File: config.mk
export PLATFORM = asap7
export DESIGN_NAME = clk_period_meter
export DESIGN_NICKNAME = d
export VERILOG_FILES = /design/src/rtl/clk_period_meter.sv
export SDC_FILE = /design/constraint.sdc
export NUM_CORES = 1
export LEC_CHECK = 0
export BUFFER_PORTS_ARGS = -buffer_cell BUFx2_ASAP7_75t_R
export CAP_MARGIN = 0
export CORE_UTILIZATION = 36
export CORNER = BC
export CTS_BUF_LIST = BUFx16f_ASAP7_75t_R
export CTS_CLUSTER_SIZE = 8
export DETAILED_ROUTE_END_ITERATION = 10
export HOLD_SLACK_MARGIN = 2.0
export PLACE_DENSITY = 0.6
export RECOVER_POWER = 50
export REMOVE_ABC_BUFFERS = 1
export SKIP_CTS_REPAIR_TIMING = 1
export SLEW_MARGIN = 20
export SYNTH_ARGS = -nofsm -noshare
export SYNTH_HDL_FRONTEND = slang
export SYNTH_SLANG_ARGS = --single-unit
export TNS_END_PERCENT = 5
File: constraint.sdc
# times in ps, capacitances in fF
create_clock -name clkIn -period 380 [get_ports clkIn]
set_input_delay 76 -clock clkIn [delete_from_list [all_inputs] [get_ports clkIn]]
set_output_delay 76 -clock clkIn [all_outputs]
set_load 2 [all_outputs]
File: src/rtl/clk_period_meter.sv
// rtl/clk_period_meter.sv - period and high-time meter for a slow asynchronous clock-like input
//
// Purpose: measures sigIn in units of clkIn. After the first synchronized
// rising edge, every further rising edge reports the clkIn count between the
// last two edges (period) and how many of those cycles sigIn was high
// (highTime), together with a one-cycle valid pulse. If no edge arrives
// within MAX_PERIOD cycles the meter raises timeout until the next edge,
// which restarts measurement without a report.
//
// Ports:
//   clkIn    - system clock, all state on its rising edge
//   reset    - synchronous, active-high reset
//   sigIn    - asynchronous input being measured
//   period   - clkIn cycles between the last two sigIn rising edges
//   highTime - clkIn cycles sigIn was high within that period
//   valid    - one-cycle pulse when period/highTime update
//   timeout  - high while no rising edge has been seen for MAX_PERIOD cycles

module clk_period_meter #(
    parameter int WIDTH      = 32,
    parameter int MAX_PERIOD = 1000000
) (
    input  logic             clkIn,
    input  logic             reset,
    input  logic             sigIn,
    output logic [WIDTH-1:0] period,
    output logic [WIDTH-1:0] highTime,
    output logic             valid,
    output logic             timeout
);

    localparam logic [WIDTH-1:0] ONE      = WIDTH'(1);
    localparam logic [WIDTH-1:0] MAX_W    = WIDTH'(MAX_PERIOD);
    localparam logic [WIDTH-1:0] LAST_CNT = WIDTH'(MAX_PERIOD - 1);

    typedef enum logic [1:0] {
        ARM  = 2'd0,
        MEAS = 2'd1,
        TOUT = 2'd2
    } state_t;

    state_t state;
    state_t state_next;

    logic sig_meta;
    logic sig_sync;
    logic sig_prev;
    logic rise;

    logic [WIDTH-1:0] cnt;
    logic [WIDTH-1:0] hcnt;

    logic restart;
    logic report;
    logic advance;

    // Two-flop synchronizer plus one delay flop for edge detection.
    always_ff @(posedge clkIn) begin
        if (reset) begin
            sig_meta <= 1'b0;
            sig_sync <= 1'b0;
            sig_prev <= 1'b0;
        end else begin
            sig_meta <= sigIn;
            sig_sync <= sig_meta;
            sig_prev <= sig_sync;
        end
    end

    assign rise = sig_sync & ~sig_prev;

    always_ff @(posedge clkIn) begin
        if (reset) begin
            state <= ARM;
        end else begin
            state <= state_next;
        end
    end

    // A rise on the last countable cycle wins over the timeout.
    always_comb begin
        state_next = state;
        case (state)
            ARM:     if (rise) state_next = MEAS;
            MEAS:    if (!rise && (cnt == LAST_CNT)) state_next = TOUT;
            TOUT:    if (rise) state_next = MEAS;
            default: state_next = ARM;
        endcase
    end

    // Only an edge that closes a period counted from a previous edge reports;
    // edges seen in ARM or TOUT just restart the counters.
    always_comb begin
        restart = 1'b0;
        report  = 1'b0;
        advance = 1'b0;
        case (state)
            ARM:  restart = rise;
            MEAS: begin
                if (rise) begin
                    restart = 1'b1;
                    report  = 1'b1;
                end else if (cnt != LAST_CNT) begin
                    advance = 1'b1;
                end
            end
            TOUT: restart = rise;
            default: begin
                restart = 1'b0;
            end
        endcase
    end

    // hcnt restarts at 1 because the rise cycle itself has sigSync high.
    always_ff @(posedge clkIn) begin
        if (reset) begin
            cnt      <= '0;
            hcnt     <= '0;
            period   <= '0;
            highTime <= '0;
            valid    <= 1'b0;
            timeout  <= 1'b0;
        end else begin
            valid   <= report;
            timeout <= (state_next == TOUT);
            if (report) begin
                period   <= cnt + ONE;
                highTime <= hcnt;
            end
            if (restart) begin
                cnt  <= '0;
                hcnt <= ONE;
            end else if (advance) begin
                cnt <= cnt + ONE;
                if (sig_sync && (hcnt != MAX_W)) begin
                    hcnt <= hcnt + ONE;
                end
            end
        end
    end

endmodule

==> results of run 1 <==
==> state kept, by name (all words and copies together) (netlist names) <==
signal and count:
cnt 32, hcnt 32, highTime 32, period 32, state 2, sig_meta 1
sig_prev 1, sig_sync 1, valid 1
==> routing by layer <==
metal | up-vias | global-route usage, % | wire (um)
M1 | 2555 | - | -
M2 | 3484 | 16.4 | 816
M3 | 230 | 14.2 | 916
M4 | 49 | 2.22 | 113
M5 | 0 | 1.41 | 27
M6 | 0 | 0 | 0
M7 | - | 0 | 0
==> critical path: cells and delay by family, from the launching register on <==
| kind | cells | cell delay (ps) |
|---|---|---|
| AO/OA/AOI/OAI | 1 | 46 |
| buffers and inverters | 1 | 28 |
| XOR/XNOR | 1 | 22 |
| AND/OR/NAND/NOR | 4 | 118 |
| flip-flops | 1 | 56 |
==> metrics by stage <==
stage	utilization (%)	cells	setup slack, ps	hold WS (ps)	instance area, um^2
2_1_floorplan	-	669	30.2	32.4	88.7
3_3_place_gp	38.5	864	91.2	33.0	98.0
3_5_place_dp	38.5	864	86.1	33.4	98.0
4_1_cts	41.4	896	88.4	33.7	105
5_1_grt	41.4	896	74.9	35.1	105
6_report	41.4	896	85.0	33.6	105
==> synthesized netlist by cell type, drive strengths merged (6+ instances only) <==
master	n
AND2	28
BUF	52
OR4	17
INV	104
NAND2	36
AO21	55
AOI21	6
OR3	45
AND5	6
OAI21	30
OA211	76
AND3	23
AND4	13
OA21	18
XOR2	11
DFFHQN	134
XNOR2	15
NOR2	23
OR2	10
==> final timing paths <==
check / start / end
worst min-delay path: sig_meta / sig_sync
worst max register to register: cnt[0] / cnt[16]
worst min register to register: sig_meta / sig_sync
worst max-delay path: cnt[0] / cnt[16]
==> cell families after synthesis <==
kind of cell,Yosys count
AND/OR/NAND/NOR,211
AO/OA/AOI/OAI,194
buffers and inverters,156
flip-flops,134
XOR/XNOR,26
==> power by group <==
group          internal [mW]  leakage (nW)  switching, mW
clock                  0.513          7.32          0.266
combinational         0.0191          43.0         0.0303
sequential             0.544          22.1        0.00604
==> area by class of cell <==
class / instances / area share [%]
Multi-Input combinational cell: 431 / 42.8
Sequential cell: 134 / 37.1
Clock buffer: 21 / 6.40
Timing Repair Buffer: 77 / 5.45
Inverter: 104 / 4.32
Tap cell: 118 / 3.27
Clock inverter: 11 / 0.706
==> impl_metrics.env, run 1 <==
export IMPL_outcome="finished, final reports clean"
export IMPL_route_detailed_drc=0
export IMPL_place_hpwl_um=1250
export IMPL_layout_nets=768
export IMPL_yosysTopAreaCellShare_pct=42.2
export IMPL_async_flop_share_pct=0
export IMPL_synth_adder_area_share_pct=0
export IMPL_grt_ovfl_total=0
export IMPL_finalSetupViolations=0
export IMPL_coreArea_um2=255
export IMPL_grt_start_max_net_pins=59
export IMPL_wl_per_cell_um=2.09
export IMPL_worstPathArrival_ps=330
export IMPL_fp_dieH_um=18.0
export IMPL_ioPinCount=69
export IMPL_rsz0062_at_grt="false"
export IMPL_final_common_cell="DFFHQNx1"
export IMPL_synth_simple_gate_area_share_pct=21.4
export IMPL_setup_tns_ps=0
export IMPL_worst_path_largest_cell_delay_ps=56
export IMPL_synth_compound_area_share_pct=22.7
export IMPL_clkTransAtPathRegs_ps=9
export IMPL_skew_ps=5.19
export IMPL_fill_cells=1242
export IMPL_io_buffer_count=68
export IMPL_die_w_um=18.0
export IMPL_die_area_um2=325
export IMPL_crit_slowest_cell="OR5x1"
export IMPL_drv_cap=0
export IMPL_cts_max_path_buffers=2
export IMPL_max_vdd_ir_drop_v=0.00610
export IMPL_hold_depth=1
export IMPL_grt_usage_pct=7.02
export IMPL_multiInputGateArea_um2=45.0
export IMPL_hold_path_class="reg -> reg"
export IMPL_finalHoldViolCount=0
export IMPL_syn_area_um2=92.6
export IMPL_drv_slew=0
export IMPL_diodes=0
export IMPL_root_buffer="BUFx16f"
export IMPL_numCtsBuffers=17
export IMPL_power_mw=1.38
export IMPL_fmax_ghz=3.39
export IMPL_crit_chain="OR5x1 > NOR2x1 > AO221x1 > BUFx6f > OR3x1 > XNOR2x2 > AND2x2"
export IMPL_period_share_pct=77.6
export IMPL_drive_gt1_share_pct=35.5
export IMPL_drt_first_iter_violations=163
export IMPL_cp_start_kind="flop"
export IMPL_rrSetupSlack_ps=85
export IMPL_postSynthCellCount=721
export IMPL_grt_pass1_vias=5941
export IMPL_clock_sinks=134
export IMPL_ff2ff_path_depth=7
export IMPL_globalplace_congestion=0.553
export IMPL_critPathMaxFanout=34
export IMPL_clk_latency_ps=47
export IMPL_synth_comb_area_leader="compound AO/OA/AOI/OAI gates"
export IMPL_crit_required_ps=415
export IMPL_powerDensity_mw_per_mm2=13100
export IMPL_regArea_um2=39.1
export IMPL_end_kind="flop"
export IMPL_drt_pass1_iter_count=3
export IMPL_syn_mean_instance_area_um2=0.128
export IMPL_crit_type="reg -> reg"
export IMPL_htreeDepth=4
export IMPL_tightestPinTransition_ps=154
export IMPL_viasPerCell=7.05
export IMPL_yosys_area_top_type="DFFHQNx1"
export IMPL_seq_area_frac_synth_pct=42.2
export IMPL_most_common_layout_cells="DFFHQNx1, INVx1, OA211x2"
export IMPL_drt_wl_total_um=1870
export IMPL_grt_pass1_wl_um=2960
export IMPL_rows=59
export IMPL_ys_warn_count=1
export IMPL_period_needed_ps=295
export IMPL_p_leak_nw=72.4
export IMPL_synth_xor_area_share_pct=4.51
export IMPL_tritoncts="built"
export IMPL_synth_cell_types=29
export IMPL_area_growth_pct=13.8
export IMPL_start_util_pct=36.3
export IMPL_ys_seq_elements=134
export IMPL_ant_nets=0
export IMPL_synthFlopType="DFFHQNx1"
export IMPL_synth_top_cells_by_area="DFFHQNx1, OA211x2, AO21x1"
export IMPL_relSlewSlack_pct=51.8
export IMPL_via_count=6318
Power figures use the tool's default switching activity.
==> run 2: changes to the inputs <==
Settings changed: ABC_AREA set to 1.
Clock period 380 ps to 275 ps, I/O delays scaled along.
==> run 2 against run 1 <==
Against the previous run:
- worst hold slack got worse by 13 ps
- via count increased by 13%
- global-route usage decreased by 0.30 points
- synthesized area increased by 21%
- sequential power increased by 41%
- setup slack got worse by 76 ps
- routed wire length increased by 10%
- core utilization decreased by 0.70 points
- register-to-register slack got worse by 76 ps
- combinational power increased to 2.7 times the previous value
- critical path depth increased by 1
- clock power increased by 34%
- critical path type unchanged
- largest cell class unchanged
- largest power group unchanged
- highest routed layer unchanged
==> impl_metrics.env, run 2 <==
export IMPL_worstPathArrival_ps=300
export IMPL_clkTransAtPathRegs_ps=10
export IMPL_fmax_ghz=3.76
export IMPL_async_flop_share_pct=0
export IMPL_final_util_pct=40.7
export IMPL_most_common_layout_cells="NOR2x1, INVx1, DFFHQNx1"
export IMPL_finalHoldViolCount=0
export IMPL_final_common_cell="NOR2x1"
export IMPL_numCtsBuffers=17
export IMPL_ys_seq_elements=134
export IMPL_wl_per_cell_um=1.81
export IMPL_p_leak_nw=81.4
export IMPL_synthTopCellsByCount="NOR2x1, INVx1, DFFHQNx1"
export IMPL_setup_ws_ps=9.12
export IMPL_rsz0062_at_grt="false"
export IMPL_powerDensity_mw_per_mm2=15600
export IMPL_clk_latency_ps=48
export IMPL_critPathMaxFanout=40
export IMPL_rows=65
export IMPL_crit_required_ps=309
export IMPL_fill_cells=1587
export IMPL_ioPinCount=69
export IMPL_via_count=7165
export IMPL_tritoncts="built"
export IMPL_drive_gt1_share_pct=27.3
export IMPL_dp_slack_ps=39.3
export IMPL_coreArea_um2=309
export IMPL_end_kind="flop"
export IMPL_power_mw=1.96
export IMPL_hold_path_class="in -> reg"
export IMPL_place_hpwl_um=1480
export IMPL_yosysTopAreaCellShare_pct=34.8
export IMPL_yosys_area_top_type="DFFHQNx1"
export IMPL_diodes=0
export IMPL_crit_type="reg -> reg"
export IMPL_globalplace_congestion=0.552
export IMPL_grt_ovfl_total=0
export IMPL_outcome="finished, final reports clean"
export IMPL_drt_wl_total_um=2060
export IMPL_cts_max_path_buffers=2
export IMPL_fp_dieH_um=19.7
export IMPL_ys_warn_count=1
export IMPL_post_place_cells=1106
export IMPL_drt_pass1_iter_count=4
export IMPL_htreeDepth=4
export IMPL_start_util_pct=36.3
export IMPL_synth_top_cells_by_area="DFFHQNx1, NOR2x1, OA21x2"
export IMPL_drv_slew=0
export IMPL_drt_first_iter_violations=54
export IMPL_grt_usage_pct=6.72
export IMPL_drv_cap=0
export IMPL_root_buffer="BUFx16f"
export IMPL_die_w_um=19.7
export IMPL_period_share_pct=96.7
export IMPL_yosysMostFrequentCell="NOR2x1"
export IMPL_max_vdd_ir_drop_v=0.00842
export IMPL_grt_pass1_vias=6693
export IMPL_setup_tns_ps=0
export IMPL_viasPerCell=6.30
export IMPL_tightestPinTransition_ps=162
export IMPL_area_growth_pct=12.0
export IMPL_regArea_um2=39.1
export IMPL_finalSetupViolations=0
export IMPL_layout_cells_non_filler=1138
export IMPL_grt_start_max_net_pins=63
export IMPL_skew_ps=4.92
export IMPL_grt_pass1_wl_um=3340
export IMPL_synth_cell_types=30
export IMPL_syn_mean_instance_area_um2=0.120
export IMPL_synthFlopType="DFFHQNx1"
export IMPL_route_detailed_drc=0
export IMPL_cp_start_kind="flop"
export IMPL_period_needed_ps=266
export IMPL_io_buffer_count=68
export IMPL_syn_area_um2=112
export IMPL_layout_nets=998
export IMPL_multiInputGateArea_um2=62.7
export IMPL_relSlewSlack_pct=49.2
export IMPL_postSynthCellCount=938
export IMPL_seq_area_frac_synth_pct=34.8
export IMPL_ant_nets=0
export IMPL_die_area_um2=386
export IMPL_clock_sinks=134
[run 2: changes by cell type in the layout (fill, tap and decap cells not counted), moves of 40 or more]
cell / delta
OA211x2: -73
OR3x1: -40
AOI21x1: +60
NAND2x1: +64
NOR2x1: +144
INVx1: +45
OA21x2: +67
[run 2: critical path, cell delays in order, from the launching register on]
cell	delay (ps)
DFFHQNx1	44
INVx1	20
NOR2x1	24
INVx1	24
AO21x1	18
AND2x2	18
BUFx6f	26
OAI21x1	22
AOI21x1	13
[run 2: final timing paths]
path / start / cells past startpoint / slack [ps] / to
hold reg to reg: sig_meta / 1 / 33 / sig_sync
hold / removal: sigIn / 2 / 21 / sig_meta
setup reg to reg: sig_prev / 8 / 9 / cnt[24]
setup / recovery: sig_prev / 8 / 9 / cnt[24]
[run 2: metrics by stage]
| stage | area [um^2] | hold WS, ps |
|---|---|---|
| after floorplan | 109 | 32.4 |
| final | 126 | 20.5 |
| after global placement | 119 | 33.0 |
| after global routing | 126 | 18.2 |
| after detailed placement | 119 | 33.2 |
| after CTS | 126 | 17.6 |
[run 2: area by class of cell]
cell class | count | area share [%]
inverter | 151 | 5.28
timing repair buffer | 81 | 4.94
clock inverter | 13 | 0.905
clock buffer | 19 | 4.85
multi-input combinational | 610 | 49.9
sequential | 134 | 31.1
tap | 130 | 3.02
[run 2: cell families after synthesis]
logic type | count (synthesis) | synth area share [%]
simple gates | 327 | 26.8
compound gates | 243 | 23.5
xor+xnor | 40 | 5.72
flops | 134 | 34.8
buf+inv | 194 | 9.25
[run 2: routing by layer]
metal	wire length (um)	GRT usage [%]	share of wire, %	vias up
M1	-	-	-	3031
M7	0	0	0	-
M4	105	2.11	5.1	55
M6	0	0	0	0
M3	928	12.4	45	216
M2	978	16.5	47	3863
M5	51	1.83	2.5	0
[run 2: power breakdown]
group | internal (mW) | switching (mW) | total [mW]
Combinational | 0.0540 | 0.0812 | 0.135
Clock | 0.657 | 0.386 | 1.04
Sequential | 0.761 | 0.0166 | 0.778
Total | 1.47 | 0.484 | 1.96
